`config.mk`:
```
export PLATFORM = ihp-sg13g2
export DESIGN_NAME = product_bcd_converter_flat
export DESIGN_NICKNAME = d
export VERILOG_FILES = /design/src/rtl/product_bcd_pkg.sv /design/src/rtl/product_bcd_converter_if.sv /design/src/rtl/bcd_digit_adjust.sv /design/src/rtl/product_bcd_converter.sv /design/src/flat_wrapper.sv
export SDC_FILE = /design/constraint.sdc
export NUM_CORES = 1
export LEC_CHECK = 0
export BUFFER_PORTS_ARGS = -buffer_cell sg13g2_buf_2
export CORE_UTILIZATION = 48
export DETAILED_ROUTE_END_ITERATION = 8
export PLACE_DENSITY_LB_ADDON = 0.2
export RECOVER_POWER = 50
export SYNTH_ARGS = -nofsm -noshare
export SYNTH_HDL_FRONTEND = slang
export SYNTH_SLANG_ARGS = --single-unit
export TNS_END_PERCENT = 10
```
`constraint.sdc`:
```
create_clock -name Clk -period 3.35 [get_ports Clk]
set_input_delay 0 -clock Clk [delete_from_list [all_inputs] [get_ports Clk]]
set_output_delay 0 -clock Clk [all_outputs]
set_load 0.01 [all_outputs]
```
`src/rtl/product_bcd_pkg.sv`:
```
// Shared types and constants for the product-to-BCD converter.
// Build option: define SIGNED_PRODUCT_EN to treat the product as two's complement.
package product_bcd_pkg;

  localparam int PRODUCT_WIDTH = 16;
  localparam int BCD_DIGITS    = 5;

  typedef logic [3:0] digit_t;

  typedef enum logic {
    IDLE = 1'b0,
    CONV = 1'b1
  } state_t;

endpackage

```
`src/rtl/product_bcd_converter_if.sv`:
```
// Handshake/data bundle between the multiplier side and the BCD converter.
//
// Handshake: the master raises Start with Product valid. The converter accepts
// on the first rising edge where Start is high while it is idle. Product is only
// sampled on that edge. Busy is high from acceptance until the completion edge.
// Done pulses for one cycle with Bcd/Neg updated on that same edge. Start seen
// while Busy is ignored and never queued. Bcd/Neg hold until the next completion.
interface product_bcd_converter_if
  import product_bcd_pkg::*;
#(
  parameter int WIDTH  = PRODUCT_WIDTH,
  parameter int DIGITS = BCD_DIGITS
);

  logic                  Start;
  logic [WIDTH-1:0]      Product;
  logic                  Busy;
  logic                  Done;
  logic                  Neg;
  logic [4*DIGITS-1:0]   Bcd;

  modport master (
    output Start,
    output Product,
    input  Busy,
    input  Done,
    input  Neg,
    input  Bcd
  );

  modport slave (
    input  Start,
    input  Product,
    output Busy,
    output Done,
    output Neg,
    output Bcd
  );

endinterface

```
`src/rtl/bcd_digit_adjust.sv`:
```
// Double-dabble correction for one BCD digit: add 3 when the digit is 5 or more.
module bcd_digit_adjust
  import product_bcd_pkg::*;
(
  input  digit_t din,
  output digit_t dout
);

  // 4-bit add, any carry out is intentionally dropped (digits never exceed 9)
  always_comb begin
    dout = din;
    if (din >= 4'd5) begin
      dout = din + 4'd3;
    end
  end

endmodule

```
`src/rtl/product_bcd_converter.sv`:
```
// Sequential binary-to-BCD converter, one double-dabble iteration per clock.
// Build option: SIGNED_PRODUCT_EN selects two's-complement Product with a sign flag;
// without it Product is unsigned and Neg stays 0.
module product_bcd_converter
  import product_bcd_pkg::*;
#(
  parameter int WIDTH  = PRODUCT_WIDTH,
  parameter int DIGITS = BCD_DIGITS
)(
  input  logic                     Clk,
  input  logic                     Reset,
  product_bcd_converter_if.slave   bus,
  output state_t                   dbg_state
);

  localparam int              CNT_W = $clog2(WIDTH);
  localparam int              BCD_W = 4 * DIGITS;
  localparam logic [CNT_W-1:0] LAST = CNT_W'(WIDTH - 1);

  state_t             state_r;
  logic [CNT_W-1:0]   cnt_r;
  logic [WIDTH-1:0]   shift_r;
  logic [BCD_W-1:0]   scratch_r;
  logic               neg_r;
  logic               busy_r;
  logic               done_r;
  logic               neg_out_r;
  logic [BCD_W-1:0]   bcd_r;

  logic [BCD_W-1:0]        adj;
  logic [BCD_W+WIDTH-1:0]  chain;
  logic [BCD_W+WIDTH-1:0]  chain_sh;
  logic                    start_neg;
  logic [WIDTH-1:0]        start_mag;

  // Per-digit "+3 if >= 5" correction on the scratch register
  for (genvar g = 0; g < DIGITS; g++) begin : g_adj
    bcd_digit_adjust u_adj (
      .din  (scratch_r[4*g +: 4]),
      .dout (adj[4*g +: 4])
    );
  end

  // Adjusted scratch and shift register move left together as one word;
  // the bit pushed out of the top is discarded by the shift itself
  always_comb begin
    chain    = {adj, shift_r};
    chain_sh = chain << 1;
  end

`ifdef SIGNED_PRODUCT_EN
  // Two's-complement input: negate negatives. 0x8000 negates to 0x8000, which
  // read as unsigned is 32768, so the dropped 17th bit is always zero.
  always_comb begin
    start_neg = bus.Product[WIDTH-1];
    start_mag = bus.Product;
    if (start_neg) begin
      start_mag = ~bus.Product + WIDTH'(1);
    end
  end
`else
  // Unsigned input: the product is already the magnitude
  always_comb begin
    start_neg = 1'b0;
    start_mag = bus.Product;
  end
`endif

  // Control FSM, iteration datapath and registered outputs
  always_ff @(posedge Clk or posedge Reset) begin
    if (Reset) begin
      state_r   <= IDLE;
      cnt_r     <= '0;
      shift_r   <= '0;
      scratch_r <= '0;
      neg_r     <= 1'b0;
      busy_r    <= 1'b0;
      done_r    <= 1'b0;
      neg_out_r <= 1'b0;
      bcd_r     <= '0;
    end else begin
      case (state_r)
        IDLE: begin
          done_r <= 1'b0;
          if (bus.Start) begin
            shift_r   <= start_mag;
            neg_r     <= start_neg;
            scratch_r <= '0;
            cnt_r     <= '0;
            busy_r    <= 1'b1;
            state_r   <= CONV;
          end
        end
        CONV: begin
          scratch_r <= chain_sh[BCD_W+WIDTH-1:WIDTH];
          shift_r   <= chain_sh[WIDTH-1:0];
          cnt_r     <= cnt_r + CNT_W'(1);
          if (cnt_r == LAST) begin
            bcd_r     <= chain_sh[BCD_W+WIDTH-1:WIDTH];
            neg_out_r <= neg_r;
            done_r    <= 1'b1;
            busy_r    <= 1'b0;
            state_r   <= IDLE;
          end
        end
        default: begin
          state_r <= IDLE;
        end
      endcase
    end
  end

  assign bus.Busy  = busy_r;
  assign bus.Done  = done_r;
  assign bus.Neg   = neg_out_r;
  assign bus.Bcd   = bcd_r;
  assign dbg_state = state_r;

endmodule

```
`src/flat_wrapper.sv`:
```
// flat-port wrapper written by rule: the top's interface ports become plain ports
module product_bcd_converter_flat import product_bcd_pkg::*;
#(
  parameter int WIDTH  = PRODUCT_WIDTH,
  parameter int DIGITS = BCD_DIGITS
)
  (Clk, Reset, dbg_state, bus_Start, bus_Product, bus_Busy, bus_Done, bus_Neg, bus_Bcd);
  product_bcd_converter_if #(.WIDTH(WIDTH), .DIGITS(DIGITS)) bus_i ();
  input  logic Clk;
  input  logic Reset;
  output state_t dbg_state;
  input wire logic [$bits(bus_i.Start)-1:0] bus_Start;
  input wire logic [$bits(bus_i.Product)-1:0] bus_Product;
  output wire logic [$bits(bus_i.Busy)-1:0] bus_Busy;
  output wire logic [$bits(bus_i.Done)-1:0] bus_Done;
  output wire logic [$bits(bus_i.Neg)-1:0] bus_Neg;
  output wire logic [$bits(bus_i.Bcd)-1:0] bus_Bcd;
  assign bus_i.Start = bus_Start;
  assign bus_i.Product = bus_Product;
  assign bus_Busy = bus_i.Busy;
  assign bus_Done = bus_i.Done;
  assign bus_Neg = bus_i.Neg;
  assign bus_Bcd = bus_i.Bcd;
  product_bcd_converter #(.WIDTH(WIDTH), .DIGITS(DIGITS)) u_core (.Clk(Clk), .Reset(Reset), .bus(bus_i), .dbg_state(dbg_state));
endmodule
```
Word level (Yosys, flattened, before mapping)
Cells that the tools add are included.

Register bits after elaboration: 63. Logic and storage cells: 43. Bits of input ports: 19.

Reduce and logical (&&, ||, !) cells: 2. Add/sub/neg operators: 6. Equality and inequality tests: 3. Magnitude comparators: 5. Bitwise gates (word level): 1. Mux-type cells: 19.

Operators with widths (number): $pmux W20 S2 (1); $pmux W16 S2 (1); $ge A4 B3 Y1 const B (5); $mux W20 (1); $mux W4 (5); $add A4 B2 Y4 const B (4); $mux W16 (1); $pmux W4 S2 (1); $pmux W1 S2 (3); $mux W1 (5); $add A4 B1 Y4 const B (1); $eq A4 B4 Y1 const B (1); $ne A2 B2 Y1 const B (2); $reduce_and A2 Y1 (2); $add A3 B2 Y3 const B (1); $mux W3 (1); $not A1 Y1 (1).

Logic depth before layout (Yosys ltp)
Gate-level depths: netlist of the first run.

Depth in word-level cells: 3. Gate-level depth with buffers: 6. Mapped depth without buffers: 4.

Modules after synthesis
Synthesis of the first run repeated with hierarchy kept, for this count alone.

Cell total of the unflattened synthesis: 310. Area, all modules: 5628.0 um^2.

Modules (own cells, without submodules): product_bcd_converter (cells an instance 245, area each 4911.5 um^2, sequential area each 3086.3 um^2, instances 1); bcd_digit_adjust (cells an instance 13, area each 143.3 um^2, sequential area each 0.0 um^2, instances 5).

Least setup slack after synthesis of the first run
OpenSTA, ideal clock, no wires.

Path kind: reg-to-reg. Start: register u_core.cnt_r[0]. End: register u_core.bcd_r[12], in the netlist u_core.bus.Bcd[12]. Data arrival time: 0.795 ns. Stages on the path, launching flop included: 6. Period minus slack after synthesis: 0.917 ns. Buffers on the path: 2. Path slack: 2.433 ns. Library setup time: 0.122 ns. Path through: dfrbpq_1 -> and3_1 -> and3_1 -> buf_8 -> buf_16 -> mux2_1.

Cells in the longest elaborated chain, start to end: 2.

Ends and longest elaborated chain: start: declaration (line product_bcd_converter.sv:21) `logic [CNT_W-1:0] cnt_r;`; start signal: assignment (line product_bcd_converter.sv:97) `cnt_r <= cnt_r + CNT_W'(1);`; $eq A4 B4 Y1 (line product_bcd_converter.sv:98) `if (cnt_r == LAST) begin`; $reduce_and A2 Y1 (no line); end signal: assignment (line product_bcd_converter.sv:99) `bcd_r <= chain_sh[BCD_W+WIDTH-1:WIDTH];`; end: declaration (line product_bcd_converter.sv:28) `logic [BCD_W-1:0] bcd_r;`.

Every way passes these cells. A chain may end at the register's enable or synchronous reset.

Worst setup path after layout of the first run
Ends and elaborated chain as after synthesis.

==> results.json, run 1 <==
{
  "start_util_pct": 49.20,
  "yosysWarnings": 1,
  "cts_buffers": 17,
  "fmax_mhz": 727.4,
  "period_minus_slack_ps": 1375,
  "ir_drop_mv": 5.016,
  "cts_max_path_buffers": 2,
  "gp_congestion": 0.4852,
  "die_w_um": 142.8,
  "drt_first_pass_iters": 4,
  "cts.reportedPaths.clkPinSlew_ps": 30,
  "netlist_area_sq_um": 5574,
  "crit_path_max_incr_delay_ps": 250,
  "final_cell_mix": "dfrbpq_1, buf_1, nand2_1",
  "finalPower_mw": 2.962,
  "criticalPathCategory": "register to register",
  "routed_wl_um": 9122,
  "ctsHtreeMaxLevel": 4,
  "wl_per_cell_um": 22.69,
  "grt_max_degree": 17,
  "grt_pass1_vias": 2438,
  "startpoint_type": "register",
  "gr-total-overflow": 0,
  "period_share_pct": 41.04,
  "drv_fanout": 1,
  "cp_slowest_cell": "and3_1",
  "cap_violations": 0,
  "cp_max_fo": 8,
  "synth_cells": 310,
  "setup_tns_ps": 0,
  "clock_latency_ps": 330,
  "postCtsSetupBuffers": 0,
  "io_buffers": 41,
  "ys_ff_latch": 63,
  "tightest_slew_ps": 275.0,
  "antennaDiodeCount": 0,
  "hpwl_um": 6713,
  "ff_latch_area_sq_um": 3086,
  "finClkSkew_ps": 6.303,
  "ioPinCount": 43,
  "status": "finished, violations left",
  "drive_gt1_share_pct": 10.70,
  "taps": 0,
  "syn_area_per_cell_sq_um": 17.98,
  "die-area_sq_um": 20380,
  "multi_input_comb_area_sq_um": 2217,
  "drc": 0,
  "avgViaCountPerCell": 5.811,
  "rows": 28,
  "power_density_nw_per_um2": 446.4,
  "fillers": 608,
  "setup_violations": 0,
  "core_region_area_sq_um": 11330,
  "hold_viol": 0,
  "grt_use_total_pct": 6.639,
  "slew_viol_final": 0,
  "arrival_ps": 1590,
  "clock_sinks": 63,
  "antenna_found_initial": 0,
  "hold_path_class": "primary input to register",
  "violations": "max-fanout violations",
  "rsz0062_at_grt": "false",
  "area_delta_synth_final_pct": 19.04,
  "cts-root-buf": "buf_4",
  "die_h_um": 142.8,
  "endpoint_kind": "register",
  "nets": 422,
  "synth_cell_types": 25,
  "critical_path.cell_chain": "and3_1 > and3_1 > buf_1 > buf_1 > mux2_1",
  "final_common_cell": "dfrbpq_1",
  "ys_seq_area_share_pct": 55.37,
  "slew_headroom_pct": 89.03,
  "ant_nets": 0,
  "cp.required_ps": 3560,
  "p_leak_nw": 333.1,
  "grt_pass1_wl_um": 15170,
  "vias": 2336,
  "syn_nets": 329,
  "cts_tree": "built",
  "first_iter_violations": 103
}
-- repair_timing --
item                                   in CTS  in global routing
gates resized for setup                     0                  0
endpoints found under the hold margin      18                  0
hold buffers                               19                  0
-- critical path, delay by kind of cell (launching register included) --
kind	cells	cell delay (ps)
buf+inv	2	440
simple gates	2	410
flops	1	220
mux	1	190
-- metal layers --
metal	part of all wire [%]	vias to the layer above	track usage, %	routed length (um)
Metal5	0	-	0	0
Metal4	1.3	0	0	122
Metal3	45	33	10.84	4078
Metal2	54	1019	16.30	4921
Metal1	-	1284	-	-
-- power by group --
group,internal (mW),switching (mW)
Sequential,1.48,0.176
Clock,0.360,0.200
Combinational,0.392,0.358
-- final timing paths --
| kind | start | slack [ps] | endpoint | cells past startpoint |
|---|---|---|---|---|
| hold reg to reg | u_core.shift_r[7] | 280 | u_core.shift_r[8] | 2 |
| setup / recovery | u_core.cnt_r[0] | 1980 | u_core.bus.Bcd[12] | 5 |
| min in group asynchronous | Reset | 320 | u_core.scratch_r[15] | 3 |
| max in group asynchronous | Reset | 2330 | u_core.bus.Bcd[4] | 6 |
| hold / removal | bus_Start | 90 | u_core.scratch_r[10] | 5 |
| setup reg to reg | u_core.cnt_r[0] | 1980 | u_core.bus.Bcd[12] | 5 |
-- Yosys cell counts --
cell / n / area (sq um)
mux2_1: 21 / 381.0
tielo: 1 / 7.258
nor2_1: 19 / 137.9
a21o_1: 3 / 38.10
buf_16: 1 / 45.36
buf_8: 2 / 47.17
mux2_2: 7 / 139.7
nand2_1: 42 / 304.8
and3_1: 2 / 25.40
nor2b_1: 9 / 81.65
a21oi_1: 28 / 254.0
xnor2_1: 6 / 87.09
xor2_1: 1 / 14.52
a22oi_1: 7 / 75.94
buf_1: 9 / 65.32
nand3_1: 14 / 127.0
buf_2: 5 / 45.36
nor3_1: 1 / 9.072
or2_1: 2 / 18.14
nand3b_1: 4 / 50.80
and2_1: 15 / 136.1
nand2b_1: 6 / 54.43
o21ai_1: 31 / 281.2
inv_1: 11 / 59.88
dfrbpq_1: 63 / 3086
-- logic make-up (layout without fill, tap and decap cells) --
family | after synthesis | count (layout) | synth area share (%)
and+or+nand+nor | 114 | 114 | 16.96
AOI/OAI and AO/OA | 69 | 69 | 11.65
DFF | 63 | 63 | 55.37
muxes | 28 | 28 | 9.343
buffers and inverters | 28 | 120 | 4.720
xor gates and xnor gates | 7 | 7 | 1.823
other | 1 | 1 | 0.1302
-- per-stage QoR --
step	setup slack (ps)	cell area, sq um	hold slack (ps)	instances	util [%]
2_1_floorplan	2038	5574	104.1	310	-
3_3_place_gp	2013	5968	176.5	365	52.67
3_5_place_dp	1967	5968	182.7	365	52.67
4_1_cts	1969	6675	83.96	402	58.92
5_1_grt	1882	6635	106.9	402	58.57
6_report	1975	6635	88.42	402	58.57
-- final cells by class --
| class | instances | area share, % |
|---|---|---|
| tie | 1 | 0.1094 |
| multi-input combinational | 218 | 33.42 |
| clock inverter | 1 | 0.08203 |
| sequential | 63 | 46.51 |
| timing repair buffer | 91 | 13.07 |
| clock buffer | 17 | 5.906 |
| inverter | 11 | 0.9024 |
-- flip-flops by register name (all words and copies together), names as in the netlist --
signal            flops
u_core.dbg_state      1
u_core.bus.Busy       1
u_core.bus.Done       1
u_core.shift_r       16
u_core.bus.Bcd       20
u_core.cnt_r          4
u_core.scratch_r     20
Note: power is estimated with default switching activity, not from simulation.
==> run 2: changes to the inputs <==
==> constraint.sdc (replaced) <==
create_clock -name Clk -period 1.4 [get_ports Clk]
set_input_delay 0 -clock Clk [delete_from_list [all_inputs] [get_ports Clk]]
set_output_delay 0 -clock Clk [all_outputs]
set_load 0.01 [all_outputs]
==> run 2 against run 1 <==
The flow still finishes with violations (max-fanout violations); register-to-register slack worse by 1600 ps; combinational power up 140%; die area did not move; maximum frequency is 28% higher; sequential cell count did not move; critical path depth shrank 1; cell count grew 1.2%; sequential power rose by 140%; critical endpoint is now u_core.bus.Bcd[4]; highest routed layer unchanged.
==> results.json, run 2 (synthesis results as in run 1) <==
{
  "place_area_sq_um": 6015,
  "cts_tree": "built",
  "clock_sinks": 63,
  "startpoint_type": "register",
  "status": "finished, violations left",
  "final_cell_mix": "dfrbpq_1, buf_1, nand2_1",
  "switching_share_pct": 24.73,
  "rows": 28,
  "power_density_nw_per_um2": 1062,
  "grt_pass1_wl_um": 14810,
  "die-area_sq_um": 20380,
  "routed_wl_um": 8940,
  "hold_ws_ps": 213.7,
  "core_region_area_sq_um": 11330,
  "hold_viol": 0,
  "violations": "max-fanout violations",
  "whs_path_depth": 4,
  "grt_pass1_vias": 2455,
  "rsz0062_at_grt": "false",
  "setup_tns_ps": 0,
  "cts_max_path_buffers": 2,
  "gr-total-overflow": 0,
  "fillers": 595,
  "p_leak_nw": 335.5,
  "p_sw_mw": 1.750,
  "clock_latency_ps": 330,
  "drv_fanout": 1,
  "taps": 0,
  "antennaDiodeCount": 0,
  "nets": 427,
  "hpwl_um": 6776,
  "hold_path_class": "primary input to register",
  "internal_power_mw": 5.326,
  "area_delta_synth_final_pct": 19.56,
  "ctsHtreeMaxLevel": 4,
  "io_buffers": 41,
  "ir_drop_mv": 8.891,
  "grt_max_degree": 17,
  "cts.reportedPaths.clkPinSlew_ps": 30,
  "grt_use_total_pct": 6.564,
  "tightest_slew_ps": 274.3,
  "antenna_found_initial": 0,
  "fmax_mhz": 930.9,
  "cts-resized-gates": 0,
  "setup_violations": 0,
  "cp.required_ps": 1610,
  "cts_buffers": 17,
  "cts-root-buf": "buf_4",
  "slew_headroom_pct": 89.06,
  "drc": 0,
  "ioPinCount": 43,
  "die_h_um": 142.8,
  "cp_max_fo": 7,
  "final_common_cell": "dfrbpq_1",
  "fin_area_sq_um": 6664,
  "drt_first_pass_iters": 4,
  "slew_viol_final": 0,
  "avgViaCountPerCell": 5.705,
  "postCtsSetupBuffers": 0,
  "arrival_ps": 1290,
  "finClkSkew_ps": 3.627,
  "gp_congestion": 0.4874,
  "criticalPathCategory": "register to register",
  "cap_violations": 0,
  "ant_nets": 0,
  "vias": 2322,
  "r2r_cells": 4,
  "pwr-share-seq_pct": 55.7,
  "die_w_um": 142.8,
  "finalPower_mw": 7.077,
  "period_minus_slack_ps": 1074,
  "p_comb_share_pct": 25.3,
  "endpoint_kind": "register",
  "period_share_pct": 76.73,
  "wl_per_cell_um": 21.97,
  "first_iter_violations": 135,
  "drive_gt1_share_pct": 10.81,
  "clockPowerShare_pct": 18.9,
  "start_util_pct": 49.20
}
[run 2: cell types whose count changed in the layout (fill, tap and decap cells not counted)]
cell           change
buf_1              +5
dlygate4sd3_1      -1
buf_2              +1
[run 2: worst paths after layout]
check | startpoint | end | slack (ps)
max reg2reg | u_core.cnt_r[0] | u_core.bus.Bcd[4] | 330
min in group asynchronous | Reset | u_core.shift_r[0] | 260
max in group asynchronous | Reset | u_core.shift_r[15] | 610
min | bus_Product[0] | u_core.shift_r[0] | 210
min reg2reg | u_core.shift_r[13] | u_core.shift_r[14] | 290
max | u_core.cnt_r[0] | u_core.bus.Bcd[4] | 330
[run 2: through the flow]
stage / instances / util [%] / worst slack (ps)
finish: 407 / 58.82 / 325.8
global route: 407 / 58.82 / 270.9
CTS: 407 / 59.19 / 319.1
detailed placement: 371 / 53.09 / 330.4
global placement: 371 / 53.09 / 355.1
floorplan: 310 / - / 87.91
[run 2: worst max-delay path, stage by stage, from the launching register on]
cell      delay (ps)
dfrbpq_1         230
and3_1           150
and3_1           170
buf_1            200
mux2_2           220
[run 2: power by group through the flow]
stage	clock (mW)	combinational [mW]	sequential [mW]
finish	1.34	1.79	3.94
global route	1.44	2.04	4.04
CTS	1.36	1.88	3.96
detailed placement	0	1.85	3.98
global placement	0	1.80	3.96
floorplan	0	1.32	3.92
[run 2: per-layer routing]
metal   track usage (%)  vias up  wire, um
Metal5                0        -         0
Metal4                0        0       100
Metal3            10.89       16      4097
Metal2            15.89     1008      4742
Metal1                -     1298         -
[run 2: final cells by class]
| type | instances | area [sq um] | share of cell area, % |
|---|---|---|---|
| Clock buffer | 17 | 391.9 | 5.881 |
| Clock inverter | 1 | 5.443 | 0.08168 |
| Inverter | 11 | 59.88 | 0.8984 |
| Multi-Input combinational cell | 218 | 2217 | 33.27 |
| Sequential cell | 63 | 3086 | 46.31 |
| Tie cell | 1 | 7.258 | 0.1089 |
| Timing Repair Buffer | 96 | 896.3 | 13.45 |
[run 2: what timing repair did]
action                                  CTS  global route
endpoints found under the setup margin    0             0
hold buffers                             18             0
endpoints found under the hold margin    18             0
==> run 3: changes to the inputs <==
==> constraint.sdc (replaced) <==
create_clock -name Clk -period 0.9 [get_ports Clk]
set_input_delay 0 -clock Clk [delete_from_list [all_inputs] [get_ports Clk]]
set_output_delay 0 -clock Clk [all_outputs]
set_load 0.01 [all_outputs]
==> run 3 against run 2 <==
The run ends with max-fanout violations, negative setup slack unresolved; combinational power increased by 85%; sequential power is 55% higher; cell count is 5.4% higher; final area grew 6.5%; clock skew is 1.4 ps higher; total power is 63% higher; global-route usage up 0.39 points; register-to-register slack got worse by 370 ps; first-iteration DRC count fell by 21%; count of clock-buffer cells in the layout did not move; largest power group unchanged.
==> results.json, run 3 (synthesis results as in run 1) <==
{
  "final_common_cell": "dfrbpq_1",
  "place_inst": 385,
  "setup_tns_ps": -472.9,
  "postLayoutCoreUtil_pct": 62.62,
  "die-area_sq_um": 20380,
  "cts_max_path_buffers": 2,
  "start_util_pct": 49.20,
  "hpwl_um": 6851,
  "die_w_um": 142.8,
  "cts-root-buf": "buf_4",
  "hold_ws_ps": 11.12,
  "cts_buffers": 17,
  "cap_violations": 0,
  "instances_no_fill": 429,
  "rsz0062_at_grt": "true",
  "ant_nets": 0,
  "tightest_slew_ps": 236.2,
  "grt_pass1_wl_um": 15540,
  "avgViaCountPerCell": 5.706,
  "rows": 28,
  "fin_area_sq_um": 7094,
  "final_cell_mix": "dfrbpq_1, buf_2, buf_1",
  "cp_max_fo": 8,
  "power_density_nw_per_um2": 1623,
  "vias": 2448,
  "routed_wl_um": 9457,
  "endpoint_kind": "register",
  "gr-total-overflow": 0,
  "core_region_area_sq_um": 11330,
  "ctsHtreeMaxLevel": 4,
  "drv_fanout": 1,
  "clock_latency_ps": 330,
  "grt_use_total_pct": 6.950,
  "gp_congestion": 0.4848,
  "slew_headroom_pct": 90.58,
  "io_buffers": 41,
  "status": "finished, violations left",
  "antenna_found_initial": 0,
  "fmax_mhz": 1054,
  "hold_path_class": "primary input to register",
  "nets": 449,
  "wl_per_cell_um": 22.04,
  "setup_ws_ps": -48.43,
  "cts_tree": "built",
  "startpoint_type": "register",
  "slew_viol_final": 0,
  "first_iter_violations": 106,
  "grt_max_degree": 17,
  "place_area_sq_um": 6171,
  "drc": 0,
  "die_h_um": 142.8,
  "p_leak_nw": 317.2,
  "grt_pass1_vias": 2581,
  "finClkSkew_ps": 5.058,
  "ioPinCount": 43,
  "period_minus_slack_ps": 948.4,
  "taps": 0,
  "cp.required_ps": 1120,
  "setup_violations": 14,
  "rrSetupSlack_ps": -50,
  "arrival_ps": 1160,
  "drive_gt1_share_pct": 20.28,
  "drt_first_pass_iters": 4,
  "clock_sinks": 63,
  "hold_viol": 0,
  "area_delta_synth_final_pct": 27.28,
  "period_share_pct": 105.4,
  "finalPower_mw": 11.51,
  "ir_drop_mv": 14.27,
  "pre_cts_slack_ps": -132.8,
  "violations": "max-fanout violations, negative setup slack",
  "criticalPathCategory": "register to register",
  "cts.reportedPaths.clkPinSlew_ps": 30,
  "antennaDiodeCount": 0
}
## run 3: changes by cell type in the layout (fill, tap and decap cells not counted), moves of 2 or more
cell / before / now
nor2_2: 0 / 3
buf_2: 20 / 46
buf_1: 58 / 44
buf_8: 16 / 24
nor2_1: 19 / 16
buf_16: 0 / 2
## run 3: cell type report
class | instances | area (sq um)
Fill cell | 576 | 4235
Sequential cell | 63 | 3088
Multi-Input combinational cell | 218 | 2234
Timing Repair Buffer | 118 | 1308
Clock buffer | 17 | 391.9
Inverter | 11 | 59.88
Tie cell | 1 | 7.258
Clock inverter | 1 | 5.443
## run 3: path summary, 6_finish.rpt
path	start	endpoint	cells past startpoint
worst max-delay path	u_core.cnt_r[1]	u_core.bus.Bcd[6]	5
worst min-delay path	bus_Start	u_core.cnt_r[0]	4
worst max register to register	u_core.cnt_r[1]	u_core.bus.Bcd[6]	5
worst min register to register	u_core.shift_r[7]	u_core.shift_r[8]	2
max in group asynchronous	Reset	u_core.bus.Bcd[4]	5
min in group asynchronous	Reset	u_core.shift_r[14]	3
## run 3: power by group
group | internal (mW) | switching (mW)
Sequential | 5.50 | 0.614
Clock | 1.34 | 0.755
Combinational | 1.83 | 1.48
## run 3: layer usage
metal,routed length [um],GRT usage (%)
Metal4,182,0
Metal3,4316,11.53
Metal2,4958,16.83
Metal5,0,0
## run 3: what timing repair did
| item | in CTS | in global routing |
|---|---|---|
| setup endpoints to repair | 21 | 31 |
| hold endpoints to repair | 17 | 0 |
| gates resized for setup | 8 | 21 |
| setup buffers | 3 | 6 |
| pin swaps | 1 | 2 |
| hold buffers | 17 | 0 |
## run 3: worst max-delay path, stage by stage, from the launching register on
cell and delay [ps]:
dfrbpq_1 180, and3_1 130, and3_2 180, buf_8 100, buf_16 70, mux2_2 170
